$ cat src/rtl/add_mp_seq.sv
`default_nettype none
// ============================================================================
// Module      : add_mp_seq
// Description : Multi-precision add/subtract sequencer. Streams NWORDS 32-bit
//               limbs, least-significant first, through one shared external
//               registered 32-bit adder and chains the adder's registered
//               carry-out into the next limb's carry-in.
// Ports       : clk, rst (async, active-low)
//               in_valid/in_ready, in_a, in_b, in_cin, in_sub  - operand side
//               out_valid/out_ready, out_sum, out_cout          - result side
//               busy                                            - RUN or DONE
//               add_en, add_a, add_b, add_cin -> adder inputs
//               add_sum, add_cout             <- adder registered outputs
// Revision    : 1.0 - initial release
// ============================================================================
module add_mp_seq #(
    parameter int NWORDS = 4
) (
    input  logic                   clk,
    input  logic                   rst,
    input  logic                   in_valid,
    output logic                   in_ready,
    input  logic [NWORDS*32-1:0]   in_a,
    input  logic [NWORDS*32-1:0]   in_b,
    input  logic                   in_cin,
    input  logic                   in_sub,
    output logic                   out_valid,
    input  logic                   out_ready,
    output logic [NWORDS*32-1:0]   out_sum,
    output logic                   out_cout,
    output logic                   busy,
    output logic                   add_en,
    output logic [31:0]            add_a,
    output logic [31:0]            add_b,
    output logic                   add_cin,
    input  logic [31:0]            add_sum,
    input  logic                   add_cout
);

    // Index runs 0..NWORDS: values below NWORDS are issue cycles, NWORDS is
    // the trailing capture-only cycle.
    localparam int c_IDXW = $clog2(NWORDS + 1);

    typedef enum logic [1:0] {
        S_IDLE = 2'd0,
        S_RUN  = 2'd1,
        S_DONE = 2'd2
    } state_t;

    state_t                  r_state;
    logic [c_IDXW-1:0]       r_idx;
    logic [NWORDS*32-1:0]    r_a;
    logic [NWORDS*32-1:0]    r_b;     // effective B (already inverted for subtract)
    logic                    r_sub;
    logic                    r_cin;   // effective carry-in for limb 0
    logic [NWORDS*32-1:0]    r_sum;
    logic                    r_cout;

    logic                    w_issue;
    logic [31:0]             w_a;
    logic [31:0]             w_b;

    assign in_ready  = (r_state == S_IDLE);
    assign out_valid = (r_state == S_DONE);
    assign busy      = (r_state != S_IDLE);
    assign out_sum   = r_sum;
    assign out_cout  = r_cout;

    assign w_issue = (r_state == S_RUN) && (r_idx < c_IDXW'(NWORDS));

    // Limb select for the current issue index.
    always_comb begin
        w_a = '0;
        w_b = '0;
        for (int k = 0; k < NWORDS; k++) begin
            if (r_idx == c_IDXW'(k)) begin
                w_a = r_a[32*k +: 32];
                w_b = r_b[32*k +: 32];
            end
        end
    end

    // Adder drive is combinational from state so the limb is presented in the
    // same cycle it is issued. For k>0 the carry comes straight from the
    // adder's registered carry-out of limb k-1.
    assign add_en  = w_issue;
    assign add_a   = w_issue ? w_a : 32'd0;
    assign add_b   = w_issue ? w_b : 32'd0;
    assign add_cin = w_issue && ((r_idx == '0) ? r_cin : add_cout);

    always_ff @(posedge clk or negedge rst) begin
        if (!rst) begin
            r_state <= S_IDLE;
            r_idx   <= '0;
            r_a     <= '0;
            r_b     <= '0;
            r_sub   <= 1'b0;
            r_cin   <= 1'b0;
            r_sum   <= '0;
            r_cout  <= 1'b0;
        end else begin
            case (r_state)
                S_IDLE: begin
                    if (in_valid) begin
                        r_a     <= in_a;
                        r_b     <= in_sub ? ~in_b : in_b;
                        r_sub   <= in_sub;
                        r_cin   <= in_sub | in_cin;
                        r_idx   <= '0;
                        r_state <= S_RUN;
                    end
                end
                S_RUN: begin
                    // add_sum carries limb idx-1 (one-cycle adder latency).
                    for (int k = 0; k < NWORDS; k++) begin
                        if (r_idx == c_IDXW'(k + 1)) begin
                            r_sum[32*k +: 32] <= add_sum;
                        end
                    end
                    if (r_idx == c_IDXW'(NWORDS)) begin
                        // Subtract reports borrow, the inverse of the carry.
                        r_cout  <= add_cout ^ r_sub;
                        r_state <= S_DONE;
                    end else begin
                        r_idx <= r_idx + c_IDXW'(1);
                    end
                end
                S_DONE: begin
                    if (out_ready) begin
                        r_state <= S_IDLE;
                    end
                end
                default: r_state <= S_IDLE;
            endcase
        end
    end

endmodule
`default_nettype wire
$ cat config.mk
export PLATFORM = asap7
export DESIGN_NAME = add_mp_seq
export DESIGN_NICKNAME = d
export VERILOG_FILES = /design/src/rtl/add_mp_seq.sv
export SDC_FILE = /design/constraint.sdc
export NUM_CORES = 1
export LEC_CHECK = 0
export CORE_MARGIN = 0.5
export CORE_UTILIZATION = 38
export CORNER = TC
export CTS_BUF_LIST = BUFx4_ASAP7_75t_R
export DETAILED_ROUTE_END_ITERATION = 10
export DONT_BUFFER_PORTS = 1
export SLEW_MARGIN = 30
export SYNTH_ARGS = -nofsm -noshare
export SYNTH_HDL_FRONTEND = slang
export SYNTH_SLANG_ARGS = --single-unit
$ cat constraint.sdc
# times in ps, capacitances in fF
create_clock -name clk -period 295 [get_ports clk]
set_input_delay 44.25 -clock clk [delete_from_list [all_inputs] [get_ports clk]]
set_output_delay 44.25 -clock clk [all_outputs]
set_load 2 [all_outputs]
-- Yosys cells after proc, flatten, opt, wreduce, memory -nomap -nowiden
Index checks and enable logic that the tools add are counted.
- bits in registers: 392
- mux-type cells: 19
- $lt $le $gt $ge: 1
- equal/unequal tests: 10
- bitwise gates (word level): 3
- reduce and logical (&&, ||, !) cells: 13
- add/subtract/negate cells: 1
- operator list (cell ; number):
    $mux W32 ; 10
    $mux W128 ; 1
    $not A128 Y128 ; 1
    $reduce_and A2 Y1 ; 5
    $eq A3 B2 Y1 const B ; 2
    $mux W2 ; 3
    $mux W3 ; 2
    $pmux W2 S3 ; 1
    $pmux W3 S2 ; 1
    $reduce_and A3 Y1 ; 2
    $ne A2 B1 Y1 const B ; 2
    $ne A2 B2 Y1 const B ; 2
    $reduce_bool A2 Y1 ; 2
    $add A3 B1 Y3 const B ; 1
    $eq A3 B1 Y1 const B ; 1
    $eq A3 B3 Y1 const B ; 1
    $logic_not A3 Y1 ; 1
    $lt A3 B3 Y1 const B ; 1
    $eq A2 B1 Y1 const B ; 1
    $eq A2 B2 Y1 const B ; 1
    $logic_and A1 B1 Y1 ; 2
    $logic_not A2 Y1 ; 1
    $mux W1 ; 1
    $or A1 B1 Y1 ; 1
    $xor A1 B1 Y1 ; 1

-- Logic depth before layout (Yosys ltp)
Gate-level depths: netlist of run 1.
- word-level depth: 6
- mapped depth: 7
- gate-level depth less buffers: 5

-- Least setup slack after synthesis of run 1
OpenSTA, ideal clock, no wires.
- path kind: reg-to-output
- start point: register r_idx[2]
- end point: output port add_a[10]
- required time: 250.8 ps
- cell stages (with the launch flop): 8
- path slack: 31.8 ps
- arrival time: 218.9 ps
- path through: DFFASRHQNx1 BUFx3 NAND2x1 OR2x2 BUFx6f BUFx3 AO221x1 NOR2x1
- cells in the longest elaborated chain, start to end: 6
- elaborated cells on any way between the ends: 11
- those cells by class: 1 x order compare; 3 x eq/ne; 5 x mux; 2 x reduce/logical
- ends and longest elaborated chain (what ; line ; source):
    start, declared ; 51 ; logic [c_IDXW-1:0] r_idx;
    start signal, assigned ; 125 ; r_idx <= r_idx + c_IDXW'(1);
    $logic_not A3 Y1 ; 76 ; if (r_idx == c_IDXW'(k)) begin
    $mux W32 (4 in series) ; 76 ;
    $mux W32 * ; 87 ; assign add_a = w_issue ? w_a : 32'd0;
    end, declared ; 33 ; output logic [31:0] add_a,
Mark *: on every way between the ends. The rest lies on a longest branch, timed or not.

-- Worst setup path after layout of run 1
- start point: register r_idx[1]
- end point: output port add_a[15]
Same word-level chain as after synthesis.

==> impl_results.md, run 1 <==
- Result of the run: complete, but fails checks
- Failing checks: setup timing
- Unrepaired setup endpoints after global routing: yes
- Clock latency at the later pin of the worst-skew pair: ~100 ps
- Synthesized instance count: 1867
- Setup Viol. Count Final: between 100 and 150
- Post-synth cell types: 27
- Antenna Violating Nets Remaining: 0
- First-pass iteration count of the detailed router: 4
- Critical Path Sink Type: output pin
- Number of max-slew violations in the final report: 0
- Number of storage elements in the synthesis netlist: about 390
- Leading cell type in the layout, fill and taps excluded: BUFx2
- Share of total power consumed by net switching: around 37%
- Routability congestion estimate from global placement: between 0.5 and 0.6
- Synth Area per Inst: 0.155 um^2
- Fraction of the yosys area taken by sequential cells: slightly above 50%
- Share of final-layout standard cells stronger than drive strength 1: a little over half
- Floorplan die height: around 29 um
- Top library cells by usage in the layout, fill and taps aside: 1126 x BUFx2, 392 x DFFASRHQNx1, 392 x TIEHIx1
- Cell area after synthesis: between 200 and 300 um^2
- Pin count of the biggest net entering global routing: 160
- Static Leak: slightly above 0.3 uW
- Fillers: ~3400
- Full die area: 820 um^2
- Relative contribution of combinational cells to total power: between 50% and 60%
- I/O Pins: slightly below 500
- Cell accounting for the most synthesized area: DFFASRHQNx1
- Total overflow reported by the global router: 0
- Port Buf Inserts: 0
- Detailed-route DRC error count: 0
- Total power: 9530 uW
- Crit path max fanout: 7
- Die extent in x: ~29 um
- Top cells by area, synth: DFFASRHQNx1 51%, XOR2x2 7.1%, OA21x2 6.9%, NOR2x1 6.8%, AO21x1 5.9%
- Power per unit of standard cell area: 22700 nW/um^2
- Number of buffers between clock root and the deepest sink: 3
- Switching power total: between 3000 and 4000 uW
- Top flip-flop cell by instance count after synthesis: DFFASRHQNx1
- Clock power frac: approximately an eighth
- Share of the synthesized area in the top cell type: between 50% and 60%
- Worst Hold Class: in2reg
- Final hold slack: between 10 and 15 ps
- Reported max-cap violation count: 0
- Design area: between 400 and 500 um^2
- Clock buffer count from CTS: 72
- Internal Pwr Total: 5970 uW
- Arr. time, crit path: approximately 330 ps
- Endpoint required time on the critical path: ~250 ps
- Routed len/inst: around 2.4 um
- Number of warnings issued by yosys: 1
- Clock sinks: around 390
- Worst setup path start: r_idx[1]$_DFFE_PN0P_
- Placed Instance Area: approximately 310 um^2
- Highest achievable clock rate: ~2700 MHz
- Clock tree root buffer cell: BUFx4
- Share of flip-flops with an asynchronous set or reset: 100%
- Area Overhead vs Synth: 45.0%
- Number of H-tree levels: 3
- Slew at the pin with the worst max-slew slack: between 200 and 250 ps
- Core ar.: ~760 um^2
- Antenna cells: 0
- Worst voltage drop across the vdd grid: between 7 and 8 mV
- Hold violation count in the final report: 0
- Initial Util: approximately two fifths
- Worst Skew: between 7 and 8 ps
- Number of standard cells in the final layout excluding fillers: between 3000 and 4000
- Via count of the first global-routing pass: approximately 20000
- Worst Setup Slack, final: -81.5 ps
- Overall via count from detail_route: between 20000 and 30000
- Worst setup SP type: register
- Part of the total power dissipated in sequential elements: roughly a third
- Post-detailed-route via-to-cell ratio: just under 7
- Overall track demand over capacity in global routing: between 10% and 20%
- Worst slew margin relative to its limit: 22.2%
- Initial DRC Count: around 510
- Clock tree from TritonCTS: built
- Standard-cell row count: ~100
- Crit path time final: between 300 and 400 ps
- HPWL after detailed placement: between 4000 and 5000 um
- Source of the worst hold timing path: in_a[127]
- Critical R2R Launch: r_idx[1]$_DFFE_PN0P_
- Category of the critical setup timing path: reg2out
- Wire length reported by the detailed router: 9020 um
- Net count, final: roughly 3700
- Clock-pin transition on the worst setup and hold timing paths: approximately 19 ps
- Placed cell count: approximately 2400
- Global-route wire length before repair: 11500 um
- Period utilisation layout: 128%
cells in the mapped netlist (all sizes together), types with 35 or more instances:
library cell and count:
NAND2 196, DFFASRHQN 392, OR2 65, XOR2 129, AO221 64, AO21 194, OA211 64, BUF 148
INV 138, NOR2 227, AND3 35, OA21 197
logic make-up (layout without fill, tap and decap cells):
family	after synthesis	count (layout)	share of synthesized area, %
AO/OA/AOI/OAI	525	525	18.8
XOR/XNOR	129	129	7.13
buffers and inverters	286	1521	6.59
flip-flops	392	392	51.2
other	1	392	0.0151
AND/OR/NAND/NOR	534	535	16.2
final timing paths:
kind | slack (ps) | cells past startpoint | endpoint
hold reg to reg | 70 | 2 | r_b[34]$_DFFE_PN0P_
setup reg to reg | -12 | 9 | out_sum[125]$_DFFE_PN0P_
hold / removal | 10 | 5 | r_a[127]$_DFFE_PN0P_
max in group asynchronous | 123 | 6 | r_b[117]$_DFFE_PN0P_
setup / recovery | -82 | 6 | add_a[15]
min in group asynchronous | 13 | 5 | r_a[63]$_DFFE_PN0P_
final cells by class:
class                      count  area, um^2  share of cell area [%]
timing repair buffer        1263         106                    25.2
sequential                   392         149                    35.3
tap                          256        7.46                    1.78
tie                          392        17.1                    4.08
inverter                     138        6.21                    1.48
clock buffer                  96        9.80                    2.33
clock inverter                24        1.56                   0.371
multi-input combinational   1189         124                    29.5
power groups by stage:
stage	Combinational [uW]	Clock, uW	Sequential, uW
final	5050	1220	3260
after detailed placement	3810	0	3260
after floorplan	3440	0	3170
after global routing	5230	1290	3290
after CTS	4430	1230	3230
after global placement	3780	0	3260
metal layers:
| metal | vias up | wire, um | global-route usage (%) |
|---|---|---|---|
| M4 | 495 | 1230 | 4.13 |
| M7 | - | 7 | 0 |
| M5 | 10 | 414 | 3.27 |
| M3 | 2378 | 4520 | 21.7 |
| M2 | 13700 | 2830 | 25.6 |
| M6 | 4 | 8 | 0 |
| M1 | 8895 | - | - |
per-stage QoR:
step | TNS, ps | util [%] | worst slack, ps
floorplan | 0 | - | 31.8
global placement | 0 | 41.0 | 5.95
detailed placement | 0 | 41.0 | 3.98
CTS | -5275 | 48.3 | -86.0
global route | -7056 | 55.4 | -104
finish | -5081 | 55.4 | -81.5
critical path: stages (launching register included):
cell and delay, ps:
DFFASRHQNx1 70, BUFx3 29, INVx3 10, AND2x6 34, BUFx4f 29, AO221x1 31
NOR2x1 20
timing repair:
item                                    CTS  global route
hold buffers                            520           609
setup buffers                            21            17
gates cloned                             13            17
endpoints found under the setup margin   68           224
endpoints found under the hold margin   784           179
pin swaps                                41            54
state kept, by name (all words and copies together), names as in the netlist:
register	count
r_cin	1
r_state	2
r_b	128
r_a	128
out_sum	128
r_idx	3
out_cout	1
r_sub	1
Power figures use the tool's default switching activity.
==> run 2, diff against run 1 <==
--- a/config.mk
+++ b/config.mk
@@ -11,6 +11,7 @@
 export CTS_BUF_LIST = BUFx4_ASAP7_75t_R
 export DETAILED_ROUTE_END_ITERATION = 10
 export DONT_BUFFER_PORTS = 1
+export RECOVER_POWER = 100
 export SLEW_MARGIN = 30
 export SYNTH_ARGS = -nofsm -noshare
 export SYNTH_HDL_FRONTEND = slang
==> run 2 against run 1 <==
Hold slack barely moved. Design area fell by 0.51%. Utilization fell by 0.28 points. Critical path depth did not move. First-iteration DRC count rose by 12%. Highest routed layer unchanged. The flow finishes with violations (capacitance limit, slew limit, setup timing). Wire length barely moved. Fmax fell by 0.18%. Clock-buffer cell count did not move. Clock power barely moved.
==> impl_results.md, run 2 (synthesis gave the netlist of run 1 again) <==
- Core ar.: 758 um^2 (unchanged)
- Placed Instance Area: 311 um^2 (unchanged)
- Total overflow reported by the global router: 0 (unchanged)
- Routed len/inst: 2.41 um (about the same)
- Fillers: 3385 (+0.47%)
- Number of buffers between clock root and the deepest sink: 3 (unchanged)
- Sink of the worst hold path: r_a[127]$_DFFE_PN0P_
- Area Overhead vs Synth: 44.3%
- Slew at the pin with the worst max-slew slack: 382 ps (+133 ps)
- Antenna cells: 0 (unchanged)
- Routed wire length on M4: 1230 um (-0.49%)
- Initial Util: 38.2% (unchanged)
- Worst Skew: 7.65 ps (-0.171 ps)
- Power per unit of standard cell area: 22800 nW/um^2 (+0.44%)
- Via count of the first global-routing pass: 20200 (unchanged)
- Arr. time, crit path: 333 ps (about the same)
- Worst Hold Class: in2reg
- Floorplan die height: 28.6 um (unchanged)
- Clock tree from TritonCTS: built
- Result of the run: complete, but fails checks
- Detailed-route DRC error count: 0 (unchanged)
- Worst Setup Slack, final: -82.2 ps (-0.692 ps)
- Static Leak: 0.303 uW (-1.3%)
- Net count, final: 3743 (unchanged)
- Clock latency at the later pin of the worst-skew pair: 105 ps (about the same)
- Wire length reported by the detailed router: 9030 um (about the same)
- Initial DRC Count: 564 (+12%)
- Clock-pin transition on the worst setup and hold timing paths: 19 ps (about the same)
- Port Buf Inserts: 0 (unchanged)
- Routability congestion estimate from global placement: 0.584 (unchanged)
- Top library cells by usage in the layout, fill and taps aside: 1134 x BUFx2, 392 x DFFASRHQNx1, 392 x TIEHIx1
- Placed cell count: 2431 (unchanged)
- Worst hold stages: 5 (unchanged)
- First-pass iteration count of the detailed router: 4 (unchanged)
- Standard-cell row count: 102 (unchanged)
- Endpoint of the worst register-to-register path: r_b[91]$_DFFE_PN0P_
- Clock tree root buffer cell: BUFx4
- Leading cell type in the layout, fill and taps excluded: BUFx2
- Category of the critical setup timing path: reg2out
- Design area: 418 um^2 (-0.51%)
- Critical Path Sink Type: output pin
- Overall track demand over capacity in global routing: 11.1% (unchanged)
- Worst-case reg-to-reg path depth: 7 (-2)
- I/O Pins: 493 (unchanged)
- Worst voltage drop across the vdd grid: 7.82 mV (+0.44%)
- Full die area: 820 um^2 (unchanged)
- Global-route wire length before repair: 11500 um (unchanged)
- Endpoint required time on the critical path: 251 ps (about the same)
- Number of H-tree levels: 3 (unchanged)
- WL M2: 2850 um (+0.39%)
- Antenna Violating Nets Remaining: 0 (unchanged)
- Clock sinks: 392 (unchanged)
- Worst slew margin relative to its limit: -19.3% (-41 points)
- Crit path max fanout: 7 (unchanged)
- R2R setup slack: -27 ps (-14 ps)
- Hold violation count in the final report: 0 (unchanged)
- Worst setup SP type: register
- HPWL after detailed placement: 4930 um (unchanged)
- Crit path time final: 377 ps (+0.692 ps)
- Die extent in x: 28.6 um (unchanged)
- Unrepaired setup endpoints after global routing: yes
- Clock buffer count from CTS: 72 (unchanged)
- M3 wire length: 4530 um (+0.15%)
- Source of the worst hold timing path: in_a[127]
- Accumulated negative setup slack: -7276 ps (-2195 ps)
- Number of standard cells in the final layout excluding fillers: 3750 (unchanged)
- Setup Viol. Count Final: 254 (+150%)
- Failing checks: capacitance limit, slew limit, setup timing
- Period utilisation layout: 128% (+0.23 points)
- Number of max-slew violations in the final report: 157 (+157)
- Post-detailed-route via-to-cell ratio: 6.81 (+0.26%)
- Highest achievable clock rate: 2650 MHz (-0.18%)
- Share of final-layout standard cells stronger than drive strength 1: 53.5% (about the same)
- Overall via count from detail_route: 25500 (+0.26%)
- Reported max-cap violation count: 1 (+1)
- Pin count of the biggest net entering global routing: 160 (unchanged)
- Critical R2R Launch: r_state[0]$_DFFE_PN0P_
run 2: changes by cell type in the layout (fill, tap and decap cells not counted):
cell / change
BUFx2: +8
BUFx24: -5
BUFx8: -2
BUFx3: -1
BUFx4: +1
BUFx6f: -1
NAND2x1: +1
NAND2x2: -1
run 2: repair_timing:
action,4_1_cts,5_1_grt
setup endpoints to repair,68,224
endpoints found under the hold margin,784,179
gates cloned,13,17
setup buffers,21,17
hold buffers,520,609
pin swaps,41,54
run 2: worst max path at each step:
stage	depth (start not counted)	slack, ps	to	startpoint
after floorplan	7	32	add_a[10]	r_idx[2]$_DFFE_PN0P_
after global placement	5	6	add_a[9]	r_idx[1]$_DFFE_PN0P_
after detailed placement	5	4	add_a[9]	r_idx[1]$_DFFE_PN0P_
after CTS	6	-86	add_a[25]	r_idx[1]$_DFFE_PN0P_
after global routing	6	-104	add_a[24]	r_idx[1]$_DFFE_PN0P_
final	6	-82	add_a[15]	r_idx[1]$_DFFE_PN0P_
run 2: critical path, cell delays in order, from the launching register on:
cell	delay [ps]
DFFASRHQNx1	70
BUFx3	29
INVx3	10
AND2x6	34
BUFx4f	29
AO221x1	32
NOR2x1	20
run 2: cell type report:
class | count | area [um^2] | share of cell area (%)
Sequential cell | 392 | 149 | 35.5
Multi-Input combinational cell | 1189 | 124 | 29.6
Timing Repair Buffer | 1263 | 104 | 24.8
Tie cell | 392 | 17.1 | 4.10
Clock buffer | 96 | 9.80 | 2.34
Tap cell | 256 | 7.46 | 1.78
Inverter | 138 | 6.21 | 1.48
Clock inverter | 24 | 1.56 | 0.373
run 2: where the power goes:
| group | switching, uW | internal, uW |
|---|---|---|
| Sequential | 562 | 2700 |
| Clock | 621 | 599 |
| Combinational | 2380 | 2660 |
run 2: per-stage QoR:
stage               utilization [%]  total power, uW  hold WS, ps  setup WS (ps)
floorplan                         -             6610         23.1           31.8
global placement               41.0             7040         26.2           5.95
detailed placement             41.0             7070         24.4           3.98
CTS                            48.3             8880        -51.3          -86.0
global route                   55.2             9800        -1.08           -104
finish                         55.2             9520         10.1          -82.2
run 2: metal layers:
layer  vias up  share of wire [%]  GRT usage, %
M2       13700                 32          25.6
M6           4              0.011             0
M4         503                 14          4.13
M7           -              0.078             0
M5          10                4.6          3.27
M1        8895                  -             -
M3        2422                 50          21.7
==> run 3, diff against run 2 <==
--- a/config.mk
+++ b/config.mk
@@ -5,6 +5,7 @@
 export SDC_FILE = /design/constraint.sdc
 export NUM_CORES = 1
 export LEC_CHECK = 0
+export ABC_AREA = 1
 export CORE_MARGIN = 0.5
 export CORE_UTILIZATION = 38
 export CORNER = TC
==> run 3 against run 2 <==
The flow still finishes with violations (capacitance limit, slew limit, setup timing). Worst setup slack lost 9.1 ps. Sequential share of layout area shrank 2.7 points. Combinational power grew 16%. Critical path depth is the same. Global-route usage grew 0.50 points. Sequential power shrank 7.7%. Critical path type unchanged. Largest cell class unchanged.
==> impl_results.md, run 3 <==
- Result of the run: complete, but fails checks
- Failing checks: capacitance limit, slew limit, setup timing
- Fillers: 3559 (+5.1%)
- Static Leak: 0.347 uW (+15%)
- Total overflow reported by the global router: 0 (unchanged)
- Port Buf Inserts: 0 (unchanged)
- Detailed-route DRC error count: 0 (unchanged)
- R2R setup slack: -22 ps (+5 ps)
- Endpoint required time on the critical path: 251 ps (about the same)
- Worst setup path start: r_idx[1]$_DFFE_PN0P_
- Most repeated cell in the gate-level netlist after synthesis: DFFASRHQNx1
- Area Overhead vs Synth: 48.0%
- Clock tree from TritonCTS: built
- Top flip-flop cell by instance count after synthesis: DFFASRHQNx1
- Power per unit of standard cell area: 22300 nW/um^2 (-1.8%)
- Unrepaired setup endpoints after global routing: yes
- GR Util M4: 4.52% (+0.39 points)
- Number of storage elements in the synthesis netlist: 392 (unchanged)
- Most congested layer reported by global routing: M2
- Worst slew margin relative to its limit: -96.2% (-77 points)
- HPWL after detailed placement: 5450 um (+11%)
- M3 demand-to-capacity share in global routing: 22.9% (+1.3 points)
- Full die area: 864 um^2 (+5.4%)
- Top cells by area, synth: DFFASRHQNx1 49%, AO21x1 9.2%, XOR2x2 6.8%, OAI21x1 6.3%, INVx1 5.2%
- Synth Area per Inst: 0.143 um^2 (-7.7%)
- Crit path max fanout: 33 (+26)
- Wire length reported by the detailed router: 10200 um (+13%)
- Reported max-cap violation count: 1 (unchanged)
- Routability congestion estimate from global placement: 0.586 (+0.29%)
- Critical Path Sink Type: output pin
- Worst voltage drop across the vdd grid: 7.07 mV (-9.6%)
- Net count, final: 4075 (+8.9%)
- Antenna cells: 0 (unchanged)
- Placed Instance Area: 327 um^2 (+5.4%)
- Arr. time, crit path: 342 ps (+9 ps)
- Worst Skew: 7.86 ps (+0.212 ps)
- Core ar.: 804 um^2 (+6.0%)
- Worst Hold Class: in2reg
- Number of buffers between clock root and the deepest sink: 3 (unchanged)
- Share of flip-flops with an asynchronous set or reset: 100% (unchanged)
- Final core occ: 56.4% (+1.2 points)
- Clock latency at the later pin of the worst-skew pair: 106 ps (about the same)
- M2 track demand over resource in global routing: 26.5% (+0.82 points)
- Setup Viol. Count Final: 304 (+20%)
- Pin count of the biggest net entering global routing: 137 (-14%)
- Category of the critical setup timing path: reg2out
- I/O Pins: 493 (unchanged)
- Standard-cell row count: 105 (+2.9%)
- Antenna Violating Nets Remaining: 0 (unchanged)
- Cell accounting for the most synthesized area: DFFASRHQNx1
- Initial Util: 38.1% (-0.13 points)
- Period utilisation layout: 131% (+3.1 points)
- Routed len/inst: 2.48 um (+3.2%)
- Crit path time final: 386 ps (+9.08 ps)
- Worst setup SP type: register
- Critical R2R Launch: r_state[1]$_DFFE_PN0P_
- Post-detailed-route via-to-cell ratio: 6.81 (about the same)
- Number of H-tree levels: 3 (unchanged)
- Via count of the first global-routing pass: 21900 (+8.4%)
- Slew at the pin with the worst max-slew slack: 628 ps (+246 ps)
- Commonest cells in the synthesized netlist: 392 x DFFASRHQNx1, 362 x INVx1, 321 x AO21x1
- Worst Setup Slack, final: -91.3 ps (-9.08 ps)
- Multi-input gate area in the final layout: 135 um^2 (+8.9%)
- Initial DRC Count: 612 (+8.5%)
- Worst hold stages: 3 (-2)
- Clock tree root buffer cell: BUFx4
- Source of the worst hold timing path: in_sub
- Clock-pin transition on the worst setup and hold timing paths: 18 ps (about the same)
- Endpoint of the worst register-to-register path: r_idx[0]$_DFFE_PN0P_
- Cell area after synthesis: 306 um^2 (+5.6%)
- Top library cells by usage in the layout, fill and taps aside: 1130 x BUFx2, 392 x DFFASRHQNx1, 392 x TIEHIx1
- Clock sinks: 392 (unchanged)
- Overall via count from detail_route: 27900 (+9.0%)
- Clock buffer count from CTS: 75 (+4.2%)
- Die extent in x: 29.4 um (+2.7%)
- Floorplan die height: 29.4 um (+2.7%)
- Sink of the worst hold path: r_cin$_DFFE_PN0P_
- Synthesized instance count: 2136 (+14%)
- Number of warnings issued by yosys: 1 (unchanged)
- Fraction of the yosys area taken by sequential cells: 48.5% (-2.7 points)
- Accumulated negative setup slack: -7402 ps (-125 ps)
- Leading cell type in the layout, fill and taps excluded: BUFx2
- Design area: 453 um^2 (+8.3%)
- Global-route wire length before repair: 12500 um (+8.8%)
- Post-synth cell types: 24 (-11%)
- First-pass iteration count of the detailed router: 4 (unchanged)
- Share of final-layout standard cells stronger than drive strength 1: 45.0% (-8.5 points)
- Share of the synthesized area in the top cell type: 48.5% (-2.7 points)
- Number of max-slew violations in the final report: 127 (-19%)
- Highest achievable clock rate: 2590 MHz (-2.4%)
- Overall track demand over capacity in global routing: 11.6% (+0.50 points)
- Seq. cell area: 149 um^2 (unchanged)
- Hold violation count in the final report: 0 (unchanged)
- Worst-case reg-to-reg path depth: 11 (+4)
## run 3: cell types whose count changed in the layout (fill, tap and decap cells not counted), moves of 65 or more
cell and delta:
AOI21x1 +97, NAND2x1 -102, NOR2x1 -119, AO21x1 +127, AOI22x1 +65, OAI21x1 +161, INVx1 +223, AND2x4 +80
AND3x1 +95, OA21x2 -197
## run 3: how the worst max path moves through the flow
stage | end
after floorplan | add_a[10]
after global placement | add_a[12]
after detailed placement | add_a[4]
after CTS | add_a[12]
after global routing | add_a[29]
final | add_a[29]
## run 3: metrics by stage
step | worst slack [ps] | hold WS, ps | std cells | total power (uW)
final | -91.3 | 7.48 | 4091 | 10100
after global routing | -108 | 0.363 | 4091 | 10400
after CTS | -88.6 | -52.2 | 3454 | 9270
after detailed placement | -1.14 | 25.3 | 2704 | 7290
after global placement | -3.43 | 25.9 | 2704 | 7260
after floorplan | 26.4 | 23.1 | 2527 | 6730
## run 3: metal layers
metal | share of wire (%) | vias to the layer above | wire length, um
M4 | 14 | 595 | 1410
M5 | 5.1 | 6 | 520
M2 | 31 | 14900 | 3180
M7 | 0.069 | - | 7
M1 | - | 9679 | -
M3 | 50 | 2628 | 5040
M6 | 0.0098 | 4 | 1
## run 3: cell families after synthesis
kind of cell / synth area share (%)
and+or+nand+nor: 12.9
DFF: 48.5
other: 0.0143
AOI/OAI and AO/OA: 22.3
buffers and inverters: 9.57
xor gates and xnor gates: 6.75
## run 3: worst max-delay path, stage by stage, from the launching register on
cell and delay (ps):
DFFASRHQNx1 62, BUFx3 26, BUFx6f 18, BUFx3 17
BUFx10 26, AO21x1 42, AOI21x1 23
## run 3: repair_timing
item                                   in CTS  in global routing
pin swaps                                  23                 65
endpoints found under the hold margin     780                280
setup endpoints to repair                  68                402
setup buffers                              33                 54
hold buffers                              577                552
cloned                                     16                 39
## run 3: final cells by class
cell class / count / share of cell area [%]
Inverter: 364 / 3.60
Tap cell: 263 / 1.69
Multi-Input combinational cell: 1223 / 29.8
Clock inverter: 19 / 0.302
Clock buffer: 106 / 2.39
Sequential cell: 392 / 32.8
Timing Repair inverter: 3 / 0.0836
Timing Repair Buffer: 1329 / 25.6
Tie cell: 392 / 3.78
## run 3: power by group
group          internal, uW  switching, uW  total (uW)
Combinational          2640           3190        5830
Sequential             2670            339        3010
Clock                   657            633        1290
Total                  5960           4160       10100
